The PDK used here is IHP SG13G2 with a modified .lib file: the timing, capacitance and power values were changed, while the .lef, .gds and wire RC files are unchanged. All results below are for the modified .lib, and differ from what the original PDK gives.

[src/rtl/mole_game_core.sv]
// mole_game_core: N-target whack-a-mole core with lives, edge-detected buttons, timers and difficulty scaling.
module mole_game_core #(
  parameter int N_TARGETS  = 7,
  parameter int SCORE_W    = 8,
  parameter int TIMER_W    = 16,
  parameter int GAME_TICKS = 60000,
  parameter int ROUND_BASE = 5000,
  parameter int ROUND_STEP = 1000,
  parameter int ROUND_MIN  = 2000,
  parameter int LEVEL_STEP = 5,
  parameter int MAX_LIT    = 4,
  parameter int LIVES      = 3
) (
  input  logic                 clk,
  input  logic                 rst,
  input  logic                 start,
  input  logic [N_TARGETS-1:0] btn,
  output logic [N_TARGETS-1:0] targets,
  output logic [SCORE_W-1:0]   score,
  output logic [3:0]           lives_left,
  output logic [3:0]           level,
  output logic                 busy,
  output logic                 game_over,
  output logic                 hit_pulse,
  output logic                 miss_pulse
);
  typedef enum logic [1:0] {IDLE, LOAD, SHOW, OVER} state_t;
  state_t state, state_n;
  logic [15:0] lfsr;
  logic [N_TARGETS-1:0] btn_q, hit_mask, press, mask_n, pattern;
  logic [TIMER_W-1:0] game_t, round_t, round_preset;
  logic [31:0] lvl_full, lit_full, num_lit, red, cnt;
  logic wrong, done, hit, miss, game_end, go;
  always_comb begin
    lvl_full = 32'(score) / 32'(LEVEL_STEP);
    level = lvl_full > 32'd15 ? 4'd15 : lvl_full[3:0];
    lit_full = 32'(level) + 32'd1;
    num_lit = lit_full > 32'(MAX_LIT) ? 32'(MAX_LIT) : lit_full;
    red = 32'(level) * 32'(ROUND_STEP);
    round_preset = TIMER_W'(32'(ROUND_BASE) >= red + 32'(ROUND_MIN) ? 32'(ROUND_BASE) - red : 32'(ROUND_MIN));
  end
  // random bits first, then pad from the LSB so exactly num_lit targets light
  always_comb begin
    pattern = '0;
    cnt = '0;
    for (int i = 0; i < N_TARGETS; i++)
      if (lfsr[i%16] && cnt < num_lit) begin
        pattern[i] = 1'b1;
        cnt = cnt + 32'd1;
      end
    for (int i = 0; i < N_TARGETS; i++)
      if (!pattern[i] && cnt < num_lit) begin
        pattern[i] = 1'b1;
        cnt = cnt + 32'd1;
      end
  end
  always_comb begin
    press = btn & ~btn_q;
    mask_n = hit_mask | (press & targets);
    wrong = |(press & ~targets);
    done = mask_n == targets;
    go = start && (state == IDLE || state == OVER);
    hit = state == SHOW && !wrong && done;
    miss = state == SHOW && (wrong || (!done && round_t == '0));
    game_end = (state == LOAD || state == SHOW) && game_t == '0;
    state_n = go ? LOAD
            : (game_end || (miss && lives_left <= 4'd1)) ? OVER
            : (hit || miss) ? LOAD
            : state == LOAD ? SHOW
            : state;
    busy = state == LOAD || state == SHOW;
    game_over = state == OVER;
  end
  always_ff @(posedge clk) begin
    if (rst) begin
      state <= IDLE;
      targets <= '0;
      score <= '0;
      lives_left <= 4'(LIVES);
      lfsr <= 16'hACE1;
      btn_q <= '0;
      hit_mask <= '0;
      game_t <= '0;
      round_t <= '0;
      hit_pulse <= 1'b0;
      miss_pulse <= 1'b0;
    end else begin
      state <= state_n;
      lfsr <= {lfsr[14:0], lfsr[15] ^ lfsr[13] ^ lfsr[12] ^ lfsr[10]};
      btn_q <= btn;
      hit_pulse <= hit;
      miss_pulse <= miss;
      targets <= (state_n == OVER || go) ? '0 : state == LOAD ? pattern : targets;
      hit_mask <= state == SHOW ? mask_n : '0;
      round_t <= state == LOAD ? round_preset : round_t - TIMER_W'(state == SHOW && round_t != '0);
      game_t <= go ? TIMER_W'(GAME_TICKS) : game_t - TIMER_W'(state == SHOW && game_t != '0);
      score <= go ? '0 : (hit && score != '1) ? score + 1'b1 : score;
      lives_left <= go ? 4'(LIVES) : (miss && lives_left != 4'd0) ? lives_left - 4'd1 : lives_left;
    end
  end
endmodule

[config.mk]
export PLATFORM = ihp-sg13g2
export DESIGN_NAME = mole_game_core
export DESIGN_NICKNAME = d
export VERILOG_FILES = /design/src/rtl/mole_game_core.sv
export SDC_FILE = /design/constraint.sdc
export NUM_CORES = 1
export LEC_CHECK = 0
export BUFFER_PORTS_ARGS = -buffer_cell sg13g2_buf_2
export CAP_MARGIN = 20
export CORE_MARGIN = 18
export CORE_UTILIZATION = 44
export DETAILED_ROUTE_END_ITERATION = 6
export LIB_FILES = /design/modified/sg13g2_stdcell_typ_1p20V_25C.lib
export SYNTH_ARGS = -nofsm -noshare
export SYNTH_HDL_FRONTEND = slang
export SYNTH_SLANG_ARGS = --single-unit
[constraint.sdc]
create_clock -name clk -period 4.95 [get_ports clk]
set_clock_uncertainty 0.05 [all_clocks]
set_input_delay 0.495 -clock clk [delete_from_list [all_inputs] [get_ports clk]]
set_output_delay 0.495 -clock clk [all_outputs]
set_load 0.01 [all_outputs]
[ihp-sg13g2_excerpts/config.mk]
# Some lines of ihp-sg13g2/config.mk
# A value set with ?= is a default, which the design's own settings replace.
export DONT_USE_CELLS += \
sg13g2_lgcp_1 \
sg13g2_sighold \
sg13g2_slgcp_1 \
sg13g2_dfrbp_2
export MIN_ROUTING_LAYER    ?= Metal2
export MAX_ROUTING_LAYER    ?= Metal5
[ihp-sg13g2_excerpts/tech.lef]
# Some lines of ihp-sg13g2/lef/sg13g2_tech.lef
LAYER Metal2
  TYPE ROUTING ;
  DIRECTION VERTICAL ;
  PITCH 0.48 ;
  WIDTH 0.20 ;
END Metal2
LAYER Metal3
  TYPE ROUTING ;
  DIRECTION HORIZONTAL ;
  PITCH 0.42 ;
  WIDTH 0.20 ;
END Metal3
LAYER Metal4
  TYPE ROUTING ;
  DIRECTION VERTICAL ;
  PITCH 0.48 ;
  WIDTH 0.20 ;
END Metal4
LAYER Metal5
  TYPE ROUTING ;
  DIRECTION HORIZONTAL ;
  PITCH 0.42 ;
  WIDTH 0.20 ;
END Metal5
# Some lines of ihp-sg13g2/lef/sg13g2_stdcell.lef
SITE CoreSite
  CLASS CORE ;
  SIZE 0.48 BY 3.78 ;
END CoreSite
[ihp-sg13g2_excerpts/setRC.tcl]
# Some lines of ihp-sg13g2/setRC.tcl
# Resistance in kohm and capacitance in pF, per um of wire. Final timing uses extracted values instead.
set_layer_rc -layer Metal2 -resistance 2.53519E-03 -capacitance 1.69121E-04
set_layer_rc -layer Metal3 -resistance 1.54329E-03 -capacitance 1.82832E-04
set_layer_rc -layer Metal4 -resistance 6.31424E-04 -capacitance 1.66454E-04
set_layer_rc -layer Metal5 -resistance 6.84051E-04 -capacitance 8.57431E-05
set_wire_rc -signal -resistance 2.07259E-03 -capacitance 1.73072E-04
set_wire_rc -clock -resistance 2.48603E-03 -capacitance 1.44812E-04
[ihp-sg13g2_excerpts/modified/cells.lib]
/* Modified .lib (not the original IHP SG13G2 values) */
/* An excerpt, not the whole library; the values are the modified ones that the flow read. It holds,
   for a selection of cell families, the type with the most instances after synthesis of run 1. Some
   cells of the worst setup path after synthesis of run 1 are included. Some of that path's arcs
   have their delay table, with only the index points near the path's slews and loads. Of an arc's
   conditions, only those that set its delay on the path are kept. The other tables are samples, cut
   to their first index points. Other cells, attributes and tables are omitted. */
/* /design/modified/sg13g2_stdcell_typ_1p20V_25C.lib (modified) */
library (sg13g2_stdcell_typ_1p20V_25C) {
  delay_model : table_lookup;
  capacitive_load_unit (1,pf);
  leakage_power_unit : "1pW";
  time_unit : "1ns";
  voltage_unit : "1V";
  input_threshold_pct_fall : 50;
  input_threshold_pct_rise : 50;
  nom_voltage : 1.2;
  output_threshold_pct_fall : 50;
  output_threshold_pct_rise : 50;
  slew_lower_threshold_pct_fall : 20;
  slew_lower_threshold_pct_rise : 20;
  slew_upper_threshold_pct_fall : 80;
  slew_upper_threshold_pct_rise : 80;
  power_lut_template (POWER_7x7ds1) {
    variable_1 : input_transition_time;
    variable_2 : total_output_net_capacitance;
  }
  lu_table_template (TIMING_DELAY_7x7ds1) {
    variable_1 : input_net_transition;
    variable_2 : total_output_net_capacitance;
  }
  power_lut_template (passive_POWER_7x1ds1) {
    variable_1 : input_transition_time;
  }
  cell (sg13g2_a21o_1) {
    area : 12.7008;
    pin (X) {
      direction : "output";
      function : "((A1*A2)+B1)";
      max_capacitance : 0.3;
      timing () {
        related_pin : "A2";
        timing_sense : positive_unate;
        timing_type : combinational;
        when : "!B1";
        cell_fall (TIMING_DELAY_7x7ds1) {
          index_1 ("0.0186, 0.0966, 0.174");
          index_2 ("0.001, 0.0234");
          values ( \
            "0.0965309, 0.158432", \
            "0.126532, 0.189064", \
            "0.147411, 0.211264" \
          );
        }
      }
    }
    pin (A1) {
      direction : "input";
      capacitance : 0.00260888;
    }
    pin (A2) {
      direction : "input";
      capacitance : 0.00269505;
    }
    pin (B1) {
      direction : "input";
      capacitance : 0.00252636;
    }
  }
  cell (sg13g2_a21oi_1) {
    area : 9.072;
    cell_leakage_power : 228.954;
    pin (Y) {
      direction : "output";
      function : "!((A1*A2)+B1)";
      max_capacitance : 0.3;
      internal_power () {
        related_pin : "B1";
        rise_power (POWER_7x7ds1) {
          index_1 ("0.0186, 0.0966");
          index_2 ("0.001, 0.0234, 0.039");
          values ( \
            "0.00412294, 0.00494555, 0.00486967", \
            "0.00401366, 0.00448802, 0.00457632" \
          );
        }
      }
    }
    pin (A1) {
      direction : "input";
      capacitance : 0.00289336;
    }
    pin (A2) {
      direction : "input";
      capacitance : 0.00292751;
    }
    pin (B1) {
      direction : "input";
      capacitance : 0.00276316;
    }
  }
  cell (sg13g2_and2_1) {
    area : 9.072;
    cell_leakage_power : 184.397;
    pin (X) {
      direction : "output";
      function : "(A*B)";
      max_capacitance : 0.3;
      timing () {
        related_pin : "B";
        timing_sense : positive_unate;
        timing_type : combinational;
        cell_fall (TIMING_DELAY_7x7ds1) {
          index_1 ("0.0186, 0.0966");
          index_2 ("0.001, 0.0234, 0.039");
          values ( \
            "0.0909383, 0.174588, 0.226467", \
            "0.144102, 0.229425, 0.281517" \
          );
        }
      }
    }
    pin (A) {
      direction : "input";
      capacitance : 0.00236458;
    }
    pin (B) {
      direction : "input";
      capacitance : 0.00235859;
    }
  }
  cell (sg13g2_buf_1) {
    area : 7.2576;
    cell_leakage_power : 234.975;
    pin (X) {
      direction : "output";
      function : "A";
      max_capacitance : 0.3;
    }
    pin (A) {
      direction : "input";
      capacitance : 0.00219549;
    }
  }
  cell (sg13g2_buf_8) {
    area : 23.5872;
    pin (X) {
      direction : "output";
      function : "A";
      max_capacitance : 2.4;
      timing () {
        related_pin : "A";
        timing_sense : positive_unate;
        timing_type : combinational;
        cell_rise (TIMING_DELAY_7x7ds1) {
          index_1 ("0.0966, 0.174");
          index_2 ("0.001, 0.1872");
          values ( \
            "0.144265, 0.25825", \
            "0.182145, 0.299154" \
          );
        }
      }
    }
    pin (A) {
      direction : "input";
      capacitance : 0.00830881;
    }
  }
  cell (sg13g2_dfrbpq_1) {
    area : 48.9888;
    cell_leakage_power : 898.508;
    pin (Q) {
      direction : "output";
      function : "IQ";
      max_capacitance : 0.3;
      timing () {
        related_pin : "CLK";
        timing_sense : non_unate;
        timing_type : rising_edge;
        cell_rise (TIMING_DELAY_7x7ds1) {
          index_1 ("0.0186, 0.0966");
          index_2 ("0.001, 0.0234, 0.039");
          values ( \
            "0.200079, 0.283592, 0.339036", \
            "0.24817, 0.332419, 0.388012" \
          );
        }
      }
    }
    pin (CLK) {
      direction : "input";
      capacitance : 0.00229883;
      internal_power () {
        rise_power (passive_POWER_7x1ds1) {
          index_1 ("0.0186, 0.0966");
          values ( \
            "0.0125934, 0.012153" \
          );
        }
      }
    }
    pin (D) {
      direction : "input";
      capacitance : 0.00117828;
    }
    pin (RESET_B) {
      direction : "input";
      capacitance : 0.00422193;
    }
    ff (IQ,IQN) {
      clear : "RESET_B'";
      clocked_on : "CLK";
      next_state : "D";
    }
  }
  cell (sg13g2_inv_1) {
    area : 5.4432;
    cell_leakage_power : 113.406;
    pin (Y) {
      direction : "output";
      function : "!(A)";
      max_capacitance : 0.3;
      timing () {
        related_pin : "A";
        timing_sense : negative_unate;
        timing_type : combinational;
        cell_rise (TIMING_DELAY_7x7ds1) {
          index_1 ("0.0186, 0.0966");
          index_2 ("0.001, 0.0234, 0.039");
          values ( \
            "0.0271454, 0.112064, 0.169141", \
            "0.0525801, 0.16814, 0.227491" \
          );
        }
      }
    }
    pin (A) {
      direction : "input";
      capacitance : 0.00298215;
    }
  }
  cell (sg13g2_mux2_1) {
    area : 18.144;
    cell_leakage_power : 352.265;
    pin (X) {
      direction : "output";
      function : "(!S*A0)+(S*A1)";
      max_capacitance : 0.3;
      timing () {
        related_pin : "A0";
        timing_sense : positive_unate;
        timing_type : combinational;
        cell_rise (TIMING_DELAY_7x7ds1) {
          index_1 ("0.0186, 0.0966");
          index_2 ("0.001, 0.0234, 0.039");
          values ( \
            "0.0699862, 0.132546, 0.171869", \
            "0.101446, 0.1643, 0.203709" \
          );
        }
      }
    }
    pin (A0) {
      direction : "input";
      capacitance : 0.0025303;
    }
    pin (A1) {
      direction : "input";
      capacitance : 0.002625;
    }
    pin (S) {
      direction : "input";
      capacitance : 0.00459578;
    }
  }
  cell (sg13g2_nand2_1) {
    area : 7.2576;
    cell_leakage_power : 213.676;
    pin (Y) {
      direction : "output";
      function : "!(A*B)";
      max_capacitance : 0.3;
    }
    pin (A) {
      direction : "input";
      capacitance : 0.00230874;
    }
    pin (B) {
      direction : "input";
      capacitance : 0.0023825;
    }
  }
  cell (sg13g2_nand3_1) {
    area : 9.072;
    pin (Y) {
      direction : "output";
      function : "!(A*B*C)";
      max_capacitance : 0.3;
      timing () {
        related_pin : "B";
        timing_sense : negative_unate;
        timing_type : combinational;
        cell_fall (TIMING_DELAY_7x7ds1) {
          index_1 ("0.0186, 0.0966, 0.174");
          index_2 ("0.001, 0.0234");
          values ( \
            "0.0767733, 0.271646", \
            "0.114193, 0.321214", \
            "0.138869, 0.36664" \
          );
        }
      }
    }
    pin (A) {
      direction : "input";
      capacitance : 0.00230382;
    }
    pin (B) {
      direction : "input";
      capacitance : 0.00240759;
    }
    pin (C) {
      direction : "input";
      capacitance : 0.00238334;
    }
  }
  cell (sg13g2_nor2_1) {
    area : 7.2576;
    cell_leakage_power : 126.044;
    pin (Y) {
      direction : "output";
      function : "!(A+B)";
      max_capacitance : 0.3;
      internal_power () {
        related_pin : "B";
        rise_power (POWER_7x7ds1) {
          index_1 ("0.0186, 0.0966");
          index_2 ("0.001, 0.0234");
          values ( \
            "0.0033279, 0.00395035", \
            "0.00320362, 0.00357298" \
          );
        }
      }
    }
    pin (A) {
      direction : "input";
      capacitance : 0.00319271;
    }
    pin (B) {
      direction : "input";
      capacitance : 0.00306501;
    }
  }
  cell (sg13g2_nor2b_2) {
    area : 12.7008;
    pin (Y) {
      direction : "output";
      function : "!(A+!B_N)";
      max_capacitance : 0.6;
      timing () {
        related_pin : "B_N";
        timing_sense : positive_unate;
        timing_type : combinational;
        cell_rise (TIMING_DELAY_7x7ds1) {
          index_1 ("0.0186, 0.0966");
          index_2 ("0.001, 0.0468, 0.078");
          values ( \
            "0.0879842, 0.23966, 0.340234", \
            "0.130574, 0.282382, 0.383275" \
          );
        }
      }
    }
    pin (A) {
      direction : "input";
      capacitance : 0.00595523;
    }
    pin (B_N) {
      direction : "input";
      capacitance : 0.00281449;
    }
  }
  cell (sg13g2_o21ai_1) {
    area : 9.072;
    cell_leakage_power : 329.264;
    pin (Y) {
      direction : "output";
      function : "!((A1+A2)*B1)";
      max_capacitance : 0.3;
      timing () {
        related_pin : "A1";
        timing_sense : negative_unate;
        timing_type : combinational;
        cell_rise (TIMING_DELAY_7x7ds1) {
          index_1 ("0.0186, 0.0966, 0.174");
          index_2 ("0.001, 0.0234, 0.039");
          values ( \
            "0.0755309, 0.252699, 0.374012", \
            "0.107744, 0.289316, 0.410949", \
            "0.128689, 0.320654, 0.442733" \
          );
        }
      }
    }
    pin (A1) {
      direction : "input";
      capacitance : 0.00343898;
    }
    pin (A2) {
      direction : "input";
      capacitance : 0.00340741;
    }
    pin (B1) {
      direction : "input";
      capacitance : 0.00327382;
    }
  }
  cell (sg13g2_or2_1) {
    area : 9.072;
    cell_leakage_power : 227.492;
    pin (X) {
      direction : "output";
      function : "(A+B)";
      max_capacitance : 0.3;
    }
    pin (A) {
      direction : "input";
      capacitance : 0.00214781;
    }
    pin (B) {
      direction : "input";
      capacitance : 0.00199849;
    }
  }
  cell (sg13g2_or3_1) {
    area : 12.7008;
    pin (X) {
      direction : "output";
      function : "(A+B+C)";
      max_capacitance : 0.3;
      timing () {
        related_pin : "C";
        timing_sense : positive_unate;
        timing_type : combinational;
        cell_rise (TIMING_DELAY_7x7ds1) {
          index_1 ("0.0186, 0.0966, 0.174");
          index_2 ("0.001, 0.0234");
          values ( \
            "0.0879831, 0.191134", \
            "0.14453, 0.249082", \
            "0.180055, 0.286455" \
          );
        }
      }
    }
    pin (A) {
      direction : "input";
      capacitance : 0.00225698;
    }
    pin (B) {
      direction : "input";
      capacitance : 0.00219904;
    }
    pin (C) {
      direction : "input";
      capacitance : 0.00209068;
    }
  }
  cell (sg13g2_tiehi) {
    area : 7.2576;
    cell_leakage_power : 81.8732;
    pin (L_HI) {
      direction : "output";
      function : "1";
    }
  }
  cell (sg13g2_xnor2_1) {
    area : 14.5152;
    cell_leakage_power : 290.203;
    pin (Y) {
      direction : "output";
      function : "!(A^B)";
      max_capacitance : 0.3;
      timing () {
        related_pin : "A";
        timing_sense : non_unate;
        timing_type : combinational;
        cell_rise (TIMING_DELAY_7x7ds1) {
          index_1 ("0.0186, 0.0966, 0.174");
          index_2 ("0.001, 0.0234");
          values ( \
            "0.0527642, 0.180823", \
            "0.0794797, 0.212026", \
            "0.0960758, 0.238976" \
          );
        }
      }
    }
    pin (A) {
      direction : "input";
      capacitance : 0.00601532;
    }
    pin (B) {
      direction : "input";
      capacitance : 0.00544449;
    }
  }
}
# results with the modified .lib
== Yosys cells after proc, flatten, opt, wreduce, memory -nomap -nowiden ==
Index checks and enable logic that the tools add are counted.

* Logic and storage cells: 153
* Output and inout port bits: 27
* Bits in registers: 85
* Input port bits: 10

* Bitwise operators: 10
* Equal/unequal tests: 6
* Reductions and logical operators: 50
* Div/mod/pow operators: 1
* $mul: 1
* Order comparisons: 18
* $add $sub $neg: 19
* Multiplexer cells: 36

{| class="wikitable"
|+ Operator list
! kind !! count
|-
| 32-bit by 5-bit < comparator with 1-bit output || 13
|-
| 32-bit by 1-bit adder with 32-bit output, second input constant || 12
|-
| 32-bit 2-to-1 mux || 12
|-
| 16-bit 2-to-1 mux || 3
|-
| 8-bit by 3-bit divider with 32-bit output, second input constant || 1
|-
| 32-bit by 4-bit greater-than comparator with 1-bit output, second input constant || 1
|-
| 16-bit logical NOT || 2
|-
| 16-bit nonzero test || 2
|-
| 16-bit by 1-bit subtractor with 16-bit output || 2
|-
| 1-bit logical AND || 25
|-
| 7-bit bitwise AND || 3
|-
| 14-bit by 11-bit adder with 15-bit output, second input constant || 1
|-
| 13-bit by 15-bit >= comparator with 1-bit output, first input constant || 1
|-
| 1-bit 2-to-1 mux || 15
|-
| 13-bit by 14-bit subtractor with 15-bit output, first input constant || 1
|-
| 7-bit NOT || 2
|-
| 4-bit by 7-bit multiplier with 11-bit output, second input constant || 1
|-
| 1-bit logical NOT || 9
|-
| 8-bit by 1-bit adder with 8-bit output, second input constant || 1
|-
| 2-bit 2-to-1 mux || 4
|-
| 8-bit inequality test, second input constant || 1
|-
| 7-bit == test || 1
|-
| 7-bit OR || 1
|-
| 7-bit OR reduction || 1
|-
| 15 further kinds || 26
|}

== Longest topological paths before layout ==
Gate-level depths: netlist of run 1.

* Word-level depth: 48
* Depth in mapped cells: 28
* Depth with buffers taken out: 19

== Least setup slack after synthesis of run 1 ==
No wires, ideal clock.

* Kind: reg2reg
* From: register score[6]
* To: register targets[3]
* Required time: 4.735 ns
* Cell stages (with the launch flop): 27
* Path slack: 0.337 ns
* Path buffers: 8
* Arrival time: 4.398 ns
* Period minus slack after synthesis: 4.613 ns
* Setup time: 0.165 ns
* Path through: dfrbpq_1 > buf_16 > nor2b_2 > nor2_1 > a221oi_1 > a221oi_1 > buf_1 > a21o_1 > buf_4 > and2_1 > buf_4 > or4_1 > buf_4 > a21oi_1 > mux2_1 > a221oi_1 > buf_2 > or3_1 > nand3_1 > buf_1 > o21ai_1 > o21ai_1 > o21ai_1 > buf_8 > a22oi_1 > or4_1 > o21ai_1

* Word-level cells in the longest chain between the ends: 39
* Elaborated cells on any way between the ends: 56
* Those cells by class: add/sub: 10; div: 1; order compare: 13; mux: 17; reduce/logical: 15

{| class="wikitable"
|+ Ends and longest elaborated chain
! element !! RTL line !! text
|-
| start, declared || 19 || <nowiki>output logic [SCORE_W-1:0] score,</nowiki>
|-
| start signal, assigned || 97 || <nowiki>score <= go ? '0 : (hit && score != '1) ? score + 1'b1 : score;</nowiki>
|-
| 8-bit by 3-bit divider with 32-bit output (*) || 35 || <nowiki>lvl_full = 32'(score) / 32'(LEVEL_STEP);</nowiki>
|-
| 32-bit by 4-bit greater-than comparator with 1-bit output || 36 || <nowiki>level = lvl_full > 32'd15 ? 4'd15 : lvl_full[3:0];</nowiki>
|-
| 4-bit 2-to-1 mux (*) || 36 ||
|-
| 4-bit by 1-bit adder with 5-bit output (*) || 37 || <nowiki>lit_full = 32'(level) + 32'd1;</nowiki>
|-
| 5-bit by 3-bit greater-than comparator with 1-bit output || 38 || <nowiki>num_lit = lit_full > 32'(MAX_LIT) ? 32'(MAX_LIT) : lit_full;</nowiki>
|-
| 5-bit 2-to-1 mux (*) || 38 ||
|-
| 1-bit by 5-bit < comparator with 1-bit output || 47 || <nowiki>if (lfsr[i%16] && cnt < num_lit) begin</nowiki>
|-
| 1-bit logical AND || 47 ||
|-
| (+23 left out) || n/a ||
|-
| 1-bit logical AND || 52 || <nowiki>if (!pattern[i] && cnt < num_lit) begin</nowiki>
|-
| 32-bit 2-to-1 mux || 52 ||
|-
| 32-bit by 5-bit < comparator with 1-bit output || 52 ||
|-
| 1-bit logical AND || 52 ||
|-
| 32-bit 2-to-1 mux || 52 ||
|-
| 32-bit by 5-bit < comparator with 1-bit output || 52 ||
|-
| 1-bit logical AND || 52 ||
|-
| 1-bit 2-to-1 mux (*) || 52 ||
|-
| end signal, assigned || 93 || <nowiki>targets <= (state_n == OVER || go) ? '0 : state == LOAD ? pattern : targets;</nowiki>
|-
| end, declared || 18 || <nowiki>output logic [N_TARGETS-1:0] targets,</nowiki>
|}

Mark *: on every way between the ends. The rest lies on a longest branch, timed or not.
A chain may end at the register's enable or synchronous reset.

== Final worst setup path of run 1 ==
* From: register score[3]
* To: register targets[3]

Same word-level chain as after synthesis.

== Cells and area after synthesis of run 1, for the excerpt's cell types ==
{| class="wikitable"
|+ Cells by type
! cell type !! count !! area (um2)
|-
| nor2_1 || 95 || 689.5
|-
| dfrbpq_1 || 85 || 4,164.0
|-
| a21oi_1 || 61 || 553.4
|-
| nand2_1 || 56 || 406.4
|-
| o21ai_1 || 50 || 453.6
|-
| buf_1 || 33 || 239.5
|-
| xnor2_1 || 27 || 391.9
|-
| nand3_1 || 24 || 217.7
|-
| inv_1 || 24 || 130.6
|-
| or2_1 || 19 || 172.4
|-
| and2_1 || 18 || 163.3
|-
| a21o_1 || 15 || 190.5
|-
| mux2_1 || 7 || 127.0
|-
| nor2b_2 || 6 || 76.2
|-
| buf_8 || 5 || 117.9
|-
| or3_1 || 5 || 63.5
|-
| tiehi || 1 || 7.3
|-
| other types (18) || 225 || 2,497.6
|-
| total || 756 || 10,662.4
|}

== Cell delays on the worst setup path before layout of run 1 ==
No wires, ideal clock.

* Kind: reg2reg
* Launch clock arrival: 0.0000 ns

{| class="wikitable"
|+ Arcs
! cell type !! arc !! edges !! input slew (ns) !! load (pF) !! cell delay (ns) !! arrival at the output (ns)
|-
| dfrbpq_1 || CLK -> Q || rise -> rise || 0.0000 || 0.0268 || 0.2841 || 0.2841
|-
| buf_16 || A -> X || rise -> rise || 0.1495 || 0.0329 || 0.1799 || 0.4640
|-
| nor2b_2 || B_N -> Y || rise -> rise || 0.0437 || 0.0225 || 0.1729 || 0.6369
|-
| nor2_1 || B -> Y || rise -> fall || 0.1267 || 0.0133 || 0.1061 || 0.7430
|-
| a221oi_1 || A1 -> Y || fall -> rise || 0.0757 || 0.0054 || 0.1608 || 0.9038
|-
| a221oi_1 || A1 -> Y || rise -> fall || 0.1318 || 0.0022 || 0.1002 || 1.0040
|-
| buf_1 || A -> X || fall -> fall || 0.0772 || 0.0136 || 0.1679 || 1.1718
|-
| a21o_1 || A2 -> X || fall -> fall || 0.0805 || 0.0034 || 0.1272 || 1.2990
|-
| buf_4 || A -> X || fall -> fall || 0.0289 || 0.0199 || 0.1240 || 1.4230
|-
| and2_1 || B -> X || fall -> fall || 0.0469 || 0.0034 || 0.1194 || 1.5424
|-
| buf_4 || A -> X || fall -> fall || 0.0377 || 0.0245 || 0.1355 || 1.6779
|-
| or4_1 || B -> X || fall -> fall || 0.0525 || 0.0034 || 0.3156 || 1.9936
|-
| (+3 left out) || n/a || n/a || n/a || n/a || n/a || n/a
|-
| a221oi_1 || A2 -> Y || fall -> rise || 0.0320 || 0.0026 || 0.1324 || 2.6811
|-
| buf_2 || A -> X || rise -> rise || 0.1058 || 0.0209 || 0.1962 || 2.8773
|-
| or3_1 || C -> X || rise -> rise || 0.0866 || 0.0072 || 0.1663 || 3.0436
|-
| nand3_1 || B -> Y || rise -> fall || 0.0681 || 0.0022 || 0.1111 || 3.1547
|-
| buf_1 || A -> X || fall -> fall || 0.0881 || 0.0119 || 0.1684 || 3.3230
|-
| o21ai_1 || A2 -> Y || fall -> rise || 0.0733 || 0.0035 || 0.1101 || 3.4332
|-
| o21ai_1 || A1 -> Y || rise -> fall || 0.0905 || 0.0114 || 0.1341 || 3.5672
|-
| o21ai_1 || A2 -> Y || fall -> rise || 0.1018 || 0.0084 || 0.1629 || 3.7302
|-
| buf_8 || A -> X || rise -> rise || 0.1442 || 0.0225 || 0.1810 || 3.9111
|-
| a22oi_1 || A1 -> Y || rise -> fall || 0.0472 || 0.0022 || 0.0591 || 3.9702
|-
| or4_1 || A -> X || fall -> fall || 0.0674 || 0.0033 || 0.3304 || 4.3006
|-
| o21ai_1 || A1 -> Y || fall -> rise || 0.0674 || 0.0012 || 0.0971 || 4.3977
|}

* Arrival time: 4.3977 ns
* Required time: 4.7347 ns
* Path slack: 0.3370 ns

# results with the modified .lib
==> impl_metrics.tcl, run 1 <==
set metrics [dict create \
    cts.path.max_buffers 2 \
    rsz0062_at_grt "true" \
    dp_hpwl_um 16200 \
    failed_checks "max-fanout violations" \
    diodes 0 \
    track_usage_pct 7.74 \
    die_y_um 192 \
    grt_pass1_vias 5539 \
    maxSlewHeadroom_pct 77.5 \
    worstSetupPathType "register to register" \
    clock_latency_ps 480 \
    power_density_nw_per_um2 194 \
    critPathMaxFanout 8 \
    antenna_left 0 \
    setup_violations 0 \
    first_pass_iters 5 \
    cts-root-buf "buf_8" \
    p_leak_nw 1120 \
    ys_seq_area_share_pct 39.1 \
    port_buffers 36 \
    maxSlewViolCount 0 \
    netlist_area_um2 10700 \
    power_frac_comb_pct 10.0 \
    seq_power_share_pct 46.2 \
    start_util_pct 45.5 \
    grt_pass1_wl_um 33900 \
    vias 5719 \
    ys_warn_count 1 \
    cts_made_buffers 17 \
    wl_metal3_um 8950 \
    cp-start-kind "register" \
    final.min_clock_period_ps 4950 \
    fin_setup_tns_ps 0 \
    syn_avg_cell_area_um2 14.1 \
    worstPathRequired_ps 5220 \
    metal2Wirelength_um 11200 \
    final_common_cell "nor2_1" \
    swShare_pct 14.2 \
    drv_fanout 1 \
    worstPathArrival_ps 5210 \
    cts_hold_buffers 0 \
    max_cap_violations 0 \
    total_power_mw 2.47 \
    tritoncts "built" \
    pre_cts_slack_ps -74.4 \
    wire_per_inst_um 22.8 \
    route.final.wire_length_um 21400 \
    cp-end-kind "register" \
    ys_seq_elements 85 \
    fmaxAchievable_mhz 202 \
    worst_pin_slew_ps 564 \
    fin_crit_sh_pct 100 \
    p_int_mw 2.12 \
    nets 940 \
    pin_count 37 \
    num_rows 40 \
    final_cell_mix "92 x nor2_1, 85 x tiehi, 79 x dfrbpq_1" \
    status "finished with violations" \
    fp.dieW_um 192 \
    grt_max_degree 17 \
    yosysUniqueCellTypes 35 \
    taps 0 \
    clk_pin_slew_ps 50 \
    area_growth_syn_to_layout_pct 19.4 \
    clkSinkCount 85 \
    p_clk_share_pct 43.8 \
    antenna_found_initial 0 \
    drive_above_1_share_pct 12.2 \
    drt_iter0_drc 459 \
    drc 0 \
    hold_viol 0 \
    core_um2 23400 \
    grt_overflow_total 0 \
    final_cells 939 \
    post-place-cells 875 \
    die_area_um2 36700 \
    fin_ws_ps 1.55 \
    p_sw_uw 349 \
    peakVddDrop_uv 4680 \
    routed-wl-metal4_um 1180 \
    drt-vias-per-instance 6.09 \
    cts.htree.levels 4 \
    gp_congestion 0.504 \
    synth_cells 756 \
    hold_class "primary input to register" \
]
final timing paths:
kind,from,to,slack (ps),cells past startpoint
worst min register to register,lfsr[8],lfsr[9],280,1
worst max register to register,score[3],targets[3],2,23
worst max-delay path,score[3],targets[3],2,23
worst min-delay path,btn[6],btn_q[6],180,2
layout make-up:
cell class / instances / area [um2]
Sequential cell: 85 / 4170
Multi-Input combinational cell: 584 / 5760
Tie cell: 85 / 617
Fill cell: 1377 / 10700
Inverter: 26 / 145
Timing Repair Buffer: 131 / 1190
Clock buffer: 28 / 849
Yosys cell counts:
cell type	instances	area, um2
o21ai_1	50	454
a221oi_1	25	363
nor2b_1	41	372
buf_1	33	240
nand3b_1	4	50.8
nor2_1	95	689
buf_4	9	131
nand4_1	10	109
and4_1	6	87.1
nor2b_2	6	76.2
nor3_1	34	308
or3_1	5	63.5
inv_1	24	131
and2_2	3	32.7
inv_2	2	14.5
dfrbpq_1	85	4160
mux2_1	7	127
buf_8	5	118
a21oi_1	61	553
nand3_1	24	218
a22oi_1	22	239
or2_1	19	172
a21o_1	15	191
or4_1	3	43.5
nand2_1	56	406
xnor2_1	27	392
buf_16	1	45.4
buf_2	12	109
xor2_1	13	189
nand2b_2	1	14.5
nand2b_1	24	218
and3_1	5	63.5
and2_1	18	163
nor4_1	10	109
tiehi	1	7.26
cell families after synthesis:
family          synth area share, %
compound gates                 16.9
xor+xnor                       5.45
buf+inv                        7.39
flops                          39.1
mux                            1.19
other cells                  0.0681
simple gates                   30.0
state kept, by name, indices dropped and copies added (netlist names):
signal	flops
round_t	16
lfsr	16
miss_pulse	1
score	8
btn_q	7
targets	7
hit_mask	7
game_t	16
hit_pulse	1
lives_left	4
state	2
worst max-delay path, cell delays in order, from the launching register on:
cell and delay, ps:
dfrbpq_2 290, buf_8 170, nor2_1 170, nand3_1 230, o21ai_1 100, or4_1 230, nand4_1 260, a221oi_1 270
a21oi_1 110, or4_1 430, buf_2 210, nand3_1 110, xnor2_1 110, a221oi_1 130, buf_2 190, o21ai_1 170
nand3_1 340, o21ai_1 190, o21ai_1 170, buf_1 170, o21ai_1 200, a22oi_1 90, or4_1 280, o21ai_1 100
timing repair:
| item | CTS | global route |
|---|---|---|
| setup endpoints to repair | 3 | 4 |
| pin swaps | 3 | 34 |
| resized for setup | 6 | 41 |
| setup buffers | 2 | 34 |
through the flow:
step / hold slack, ps / instance area, um2 / util (%)
5_1_grt: 138 / 12700 / 54.3
3_5_place_dp: 264 / 11400 / 48.7
2_1_floorplan: 259 / 11300 / -
4_1_cts: 149 / 12300 / 52.4
3_3_place_gp: 264 / 11400 / 48.7
6_report: 176 / 12700 / 54.3
routing by layer:
| layer | up-vias | part of all wire [%] | GRT usage, % |
|---|---|---|---|
| Metal3 | 211 | 42 | 11.8 |
| Metal4 | 5 | 5.5 | 0.219 |
| Metal5 | - | 0.18 | 0 |
| Metal2 | 2566 | 52 | 19.9 |
| Metal1 | 2937 | - | - |
power by group through the flow:
stage / Combinational, mW / Clock, mW / Sequential (mW)
after floorplan: 0.193 / 0 / 1.15
after global placement: 0.231 / 0 / 1.15
after detailed placement: 0.236 / 0 / 1.16
after CTS: 0.238 / 1.10 / 1.14
after global routing: 0.271 / 1.13 / 1.14
final: 0.246 / 1.08 / 1.14
No activity file was read; power rests on OpenSTA's default activity.
==> run 2, diff against run 1 <==
ABC_AREA = 1   (was not set)
# results with the modified .lib
==> run 2 against run 1 <==
  * The flow finishes with violations (max-fanout violations, negative setup slack)
  * Sequential share of layout area increased by 1.9 points
  * Non-clock buffer count increased by 42
  * Clock-buffer cell count grew 4
  * Cell area is 5.6% lower
  * Power grew 9.7%
  * Fmax is 19% lower
  * Global-route usage is 0.72 points lower
  * Combinational power up 87%
  * Critical endpoint unchanged
  * Cell count increased by 1.6%
==> impl_metrics.tcl, run 2 <==
set metrics [dict create \
    hold_class "primary input to register" \
    yosysUniqueCellTypes 32 \
    worst_path_largest_cell_delay_ps 290 \
    syn_avg_cell_area_um2 13.6 \
    postPlaceCellArea_um2 10800 \
    gp_congestion 0.483 \
    drive_above_1_share_pct 17.4 \
    critPathMaxFanout 5 \
    fin_area_um2 12000 \
    path_common_cell "buf_1" \
    area_growth_syn_to_layout_pct 30.7 \
    grt_overflow_total 0 \
    num_rows 38 \
    yosysTopAreaCell "dfrbpq_1" \
    ys_top_cells_by_count "131 x inv_1, 125 x nor2_1, 85 x dfrbpq_1" \
    cts_hold_buffers 0 \
    synth.area.top_cells "dfrbpq_1 45%, nor2_1 9.9%, inv_1 7.7%, a21oi_1 7.2%, nor3_1 4.3%" \
    crit_family "buffers and inverters" \
    maxSlewHeadroom_pct 78.5 \
    maxSlewViolCount 0 \
    antenna_found_initial 0 \
    pre_cts_slack_ps -993 \
    power_density_nw_per_um2 225 \
    synth.area.mux_share_pct 0 \
    worstPathRequired_ps 5220 \
    cp_num_buf_inv 27 \
    track_usage_pct 7.02 \
    rsz0062_at_grt "true" \
    drt_iter0_drc 254 \
    netlist_area_um2 9200 \
    yosys.area.top_type_share_pct 45.2 \
    yosysMostFrequentCell "inv_1" \
    peakVddDrop_uv 3710 \
    worstPathArrival_ps 6360 \
    critPathSlowestCell "dfrbpq_2" \
    clk_pin_slew_ps 50 \
    p_leak_nw 926 \
    worst_pin_slew_ps 540 \
    port_buffers 36 \
    clkSinkCount 85 \
    grt_pass1_vias 4884 \
    cp-start-kind "register" \
    total_power_mw 2.71 \
    clock_latency_ps 480 \
    grt_pass1_wl_um 27700 \
    core_um2 20700 \
    cp-end-kind "register" \
    drv_fanout 1 \
    diodes 0 \
    grt_max_degree 17 \
    worstSetupPathType "register to register" \
    synth_xor_area_share_pct 4.73 \
    die_area_um2 32600 \
    synth-simple-area-share_pct 27.0 \
    start_util_pct 44.5 \
    final.min_clock_period_ps 6090 \
    cts.htree.levels 4 \
    fin_ws_ps -1140 \
    final_common_cell "buf_1" \
    die_y_um 181 \
    largestRegisters "game_t: 16 flops, lfsr: 16 flops, round_t: 16 flops" \
    synth_compound_area_share_pct 12.9 \
    pin_count 37 \
    taps 0 \
    fmaxAchievable_mhz 164 \
    tritoncts "built" \
    setup_violations 5 \
    synth-main-ff-cell "dfrbpq_1" \
    vias 4763 \
    ys_seq_elements 85 \
    hold_viol 0 \
    fill_cells 1169 \
    drc 0 \
    ys_warn_count 1 \
    wire_per_inst_um 17.2 \
    first_pass_iters 4 \
    ys_seq_area_share_pct 45.2 \
    hold_ws_ps 192 \
    status "finished with violations" \
    failed_checks "max-fanout violations, negative setup slack" \
    antenna_left 0 \
    max_cap_violations 0 \
    cts.path.max_buffers 2 \
    dp_hpwl_um 12600 \
    fin_crit_sh_pct 123 \
    cts_made_buffers 17 \
    fp.dieW_um 181 \
    final_cell_mix "135 x buf_1, 126 x inv_1, 124 x nor2_1" \
    synth_cells 677 \
    cts-root-buf "buf_8" \
    synth_comb_area_leader "simple AND/OR/NAND/NOR gates" \
    nets 951 \
    route.final.wire_length_um 16400 \
    drt-vias-per-instance 4.99 \
]
## run 2: cell types whose count changed in the layout (fill, tap and decap cells not counted), moves of 20 or more
cell,before,now
a21oi_2,2,29
nor2_1,92,124
buf_1,74,135
nand2_1,55,30
a221oi_1,25,3
nand2b_1,23,3
o21ai_1,50,16
inv_1,24,126
## run 2: path summary, 6_finish.rpt
| path | from | end | slack (ps) | depth (start not counted) |
|---|---|---|---|---|
| max | score[7] | targets[3] | -1140 | 56 |
| min | btn[1] | btn_q[1] | 190 | 3 |
| max reg2reg | score[7] | targets[3] | -1140 | 56 |
| min reg2reg | lfsr[11] | lfsr[12] | 280 | 1 |
## run 2: kinds of logic (layout without fill, tap and decap cells)
family,count (synthesis),in the layout
and+or+nand+nor,292,292
AOI/OAI and AO/OA,116,116
DFF,85,85
other,1,85
xor gates and xnor gates,30,30
buffers and inverters,153,346
## run 2: through the flow
| step | setup TNS, ps | util, % | std cells |
|---|---|---|---|
| after floorplan | -2130 | - | 761 |
| after global placement | -2000 | 52.4 | 889 |
| after detailed placement | -3460 | 52.4 | 889 |
| after CTS | -3710 | 58.3 | 962 |
| after global routing | -6580 | 58.2 | 954 |
| final | -3960 | 58.2 | 954 |
## run 2: power by group
group / total [mW] / internal (mW) / switching (mW)
Sequential: 1.15 / 1.13 / 0.0237
Clock: 1.10 / 0.886 / 0.210
Combinational: 0.461 / 0.241 / 0.220
Total: 2.71 / 2.25 / 0.454
## run 2: tightest hold or removal path: stages
cell	delay [ps]
buf_2	90
inv_1	60
nor2_1	40
## run 2: metal layers
layer / track usage (%) / wire length, um / vias up
Metal5: 0 / 0 / -
Metal4: 0.178 / 643 / 0
Metal3: 10.6 / 6660 / 114
Metal2: 18.3 / 9060 / 2003
Metal1: - / - / 2646
## run 2: timing repair
item                       4_1_cts  5_1_grt
setup endpoints to repair        5        6
pin swaps                       11        8
gates resized for setup          9        9
setup buffers                   43        3
## run 2: cell type report
type                       instances  area (um2)  area share, %
clock buffer                      32         878           7.30
inverter                         141         824           6.85
sequential                        85        4170           34.7
tie                               85         617           5.13
multi-input combinational        438        4200           34.9
timing repair buffer             173        1340           11.1
==> run 3, diff against run 2 <==
REMOVE_ABC_BUFFERS = 1   (was not set)
# results with the modified .lib
==> run 3 against run 2 <==
  * The flow still finishes with violations (max-fanout violations, negative setup slack)
  * Worst setup slack got worse by 310 ps
  * Routed wire length increased by 5.2%
  * Combinational power hardly changed
  * Flip-flop and latch count is the same
  * Critical path type unchanged
  * Register-to-register slack got worse by 310 ps
==> impl_metrics.tcl, run 3 (same netlist as run 2, synthesis figures left out) <==
set metrics [dict create \
    power_frac_comb_pct 17.2 \
    final.min_clock_period_ps 6400 \
    nets 970 \
    drc 0 \
    worst_pin_slew_ps 464 \
    worst_path_largest_cell_delay_ps 280 \
    fin_crit_sh_pct 129 \
    core_um2 20700 \
    num_rows 38 \
    peakVddDrop_uv 2170 \
    pre_cts_slack_ps -1220 \
    maxSlewHeadroom_pct 81.5 \
    cp-start-kind "register" \
    post-place-cells 887 \
    track_usage_pct 7.34 \
    fill_cells 1174 \
    cts_hold_buffers 0 \
    p_sw_uw 457 \
    max_cap_violations 0 \
    seq_area_um2 4170 \
    largestRegisters "game_t: 16 flops, lfsr: 16 flops, round_t: 16 flops" \
    die_area_um2 32600 \
    path_common_cell "a21oi_2" \
    p_leak_nw 911 \
    cts.path.max_buffers 2 \
    grt_pass1_vias 4936 \
    vias 4945 \
    clkSinkCount 85 \
    antenna_found_initial 0 \
    critPathSlowestCell "dfrbpq_2" \
    worstPathRequired_ps 5220 \
    r2r_slack_ps -1450 \
    maxSlewViolCount 0 \
    status "finished with violations" \
    worstSetupPathType "register to register" \
    fp.dieW_um 181 \
    tritoncts "built" \
    fmaxAchievable_mhz 156 \
    p_int_mw 2.24 \
    hold_class "primary input to register" \
    r2r_start "score[5]" \
    power_density_nw_per_um2 222 \
    rsz0062_at_grt "true" \
    drive_above_1_share_pct 17.2 \
    failed_checks "max-fanout violations, negative setup slack" \
    wire_per_inst_um 17.8 \
    clock_latency_ps 480 \
    antenna_left 0 \
    timing.rr.end "targets[2]" \
    grt_overflow_total 0 \
    dp_hpwl_um 12900 \
    port_buffers 36 \
    p_clk_share_pct 40.2 \
    final_cell_mix "154 x buf_1, 124 x inv_1, 123 x nor2_1" \
    worstPathArrival_ps 6670 \
    taps 0 \
    first_pass_iters 7 \
    cts_made_buffers 17 \
    multi_input_area_um2 4230 \
    diodes 0 \
    grt_pass1_wl_um 28600 \
    critPathMaxFanout 5 \
    min_path_cells 3 \
    pin_count 37 \
    cts.htree.levels 4 \
    clk_pin_slew_ps 50 \
    fin_ws_ps -1450 \
    final_common_cell "buf_1" \
    swShare_pct 17.0 \
    cp-end-kind "register" \
    route.final.wire_length_um 17200 \
    die_y_um 181 \
    drt_iter0_drc 276 \
    grt_max_degree 17 \
    area_growth_syn_to_layout_pct 32.0 \
    ff2ff_path_depth 54 \
    start_util_pct 44.5 \
    seq_power_share_pct 42.7 \
    gp_congestion 0.478 \
    setup_violations 5 \
    final_cells 969 \
    hold_viol 0 \
    drv_fanout 1 \
    cts-root-buf "buf_8" \
    crit_start "score[5]" \
    crit_end "targets[2]" \
    drt-vias-per-instance 5.10 \
]
-- run 3: changes by cell type in the layout (fill, tap and decap cells not counted), sizes merged --
cell | previous run | this run
buf | 205 | 220
-- run 3: critical path: cells and delay by family (launching register included) --
kind | cells | cell delay [ps]
AND/OR/NAND/NOR | 17 | 2080
AO/OA/AOI/OAI | 17 | 1680
buffers and inverters | 16 | 1590
XOR/XNOR | 4 | 570
flip-flops | 1 | 280
-- run 3: power groups by stage --
| stage | Sequential (mW) | Combinational [mW] | Clock, mW |
|---|---|---|---|
| floorplan | 1.16 | 0.311 | 0 |
| global placement | 1.16 | 0.418 | 0 |
| detailed placement | 1.17 | 0.427 | 0 |
| CTS | 1.15 | 0.445 | 1.10 |
| global route | 1.15 | 0.508 | 1.13 |
| finish | 1.15 | 0.463 | 1.08 |
-- run 3: through the flow --
| stage | cell area, um2 | utilization (%) | total power, mW | hold slack [ps] | TNS, ps |
|---|---|---|---|---|---|
| floorplan | 9690 | - | 1.47 | 254 | -2720 |
| global placement | 10800 | 52.0 | 1.58 | 265 | -2590 |
| detailed placement | 10800 | 52.0 | 1.59 | 271 | -4470 |
| CTS | 12000 | 57.9 | 2.70 | 149 | -3380 |
| global route | 12100 | 58.7 | 2.79 | 152 | -8370 |
| finish | 12100 | 58.7 | 2.70 | 183 | -5610 |
-- run 3: timing repair --
item	CTS	global route
setup endpoints to repair	5	6
hold endpoints to repair	0	0
pin swaps	15	31
resized for setup	20	15
setup buffers	42	16
-- run 3: worst min path at each step --
stage	from	endpoint	slack [ps]
finish	btn[4]	btn_q[4]	180
global placement	lfsr[8]	lfsr[9]	260
global route	btn[4]	btn_q[4]	150
detailed placement	lfsr[11]	lfsr[12]	270
floorplan	lfsr[11]	lfsr[12]	250
CTS	btn[4]	btn_q[4]	150
-- run 3: final cells by class --
type | count | area share (%)
Multi-Input combinational cell | 438 | 34.8
Timing Repair Buffer | 192 | 12.0
Sequential cell | 85 | 34.3
Inverter | 141 | 6.75
Tie cell | 85 | 5.08
Clock buffer | 28 | 6.99
-- run 3: per-layer routing --
| metal | vias up | routed length, um | track usage, % | part of all wire [%] |
|---|---|---|---|---|
| Metal3 | 119 | 6950 | 11.0 | 40 |
| Metal4 | 2 | 662 | 0.191 | 3.8 |
| Metal1 | 2692 | - | - | - |
| Metal2 | 2132 | 9560 | 19.1 | 56 |
| Metal5 | - | 32 | 0 | 0.19 |
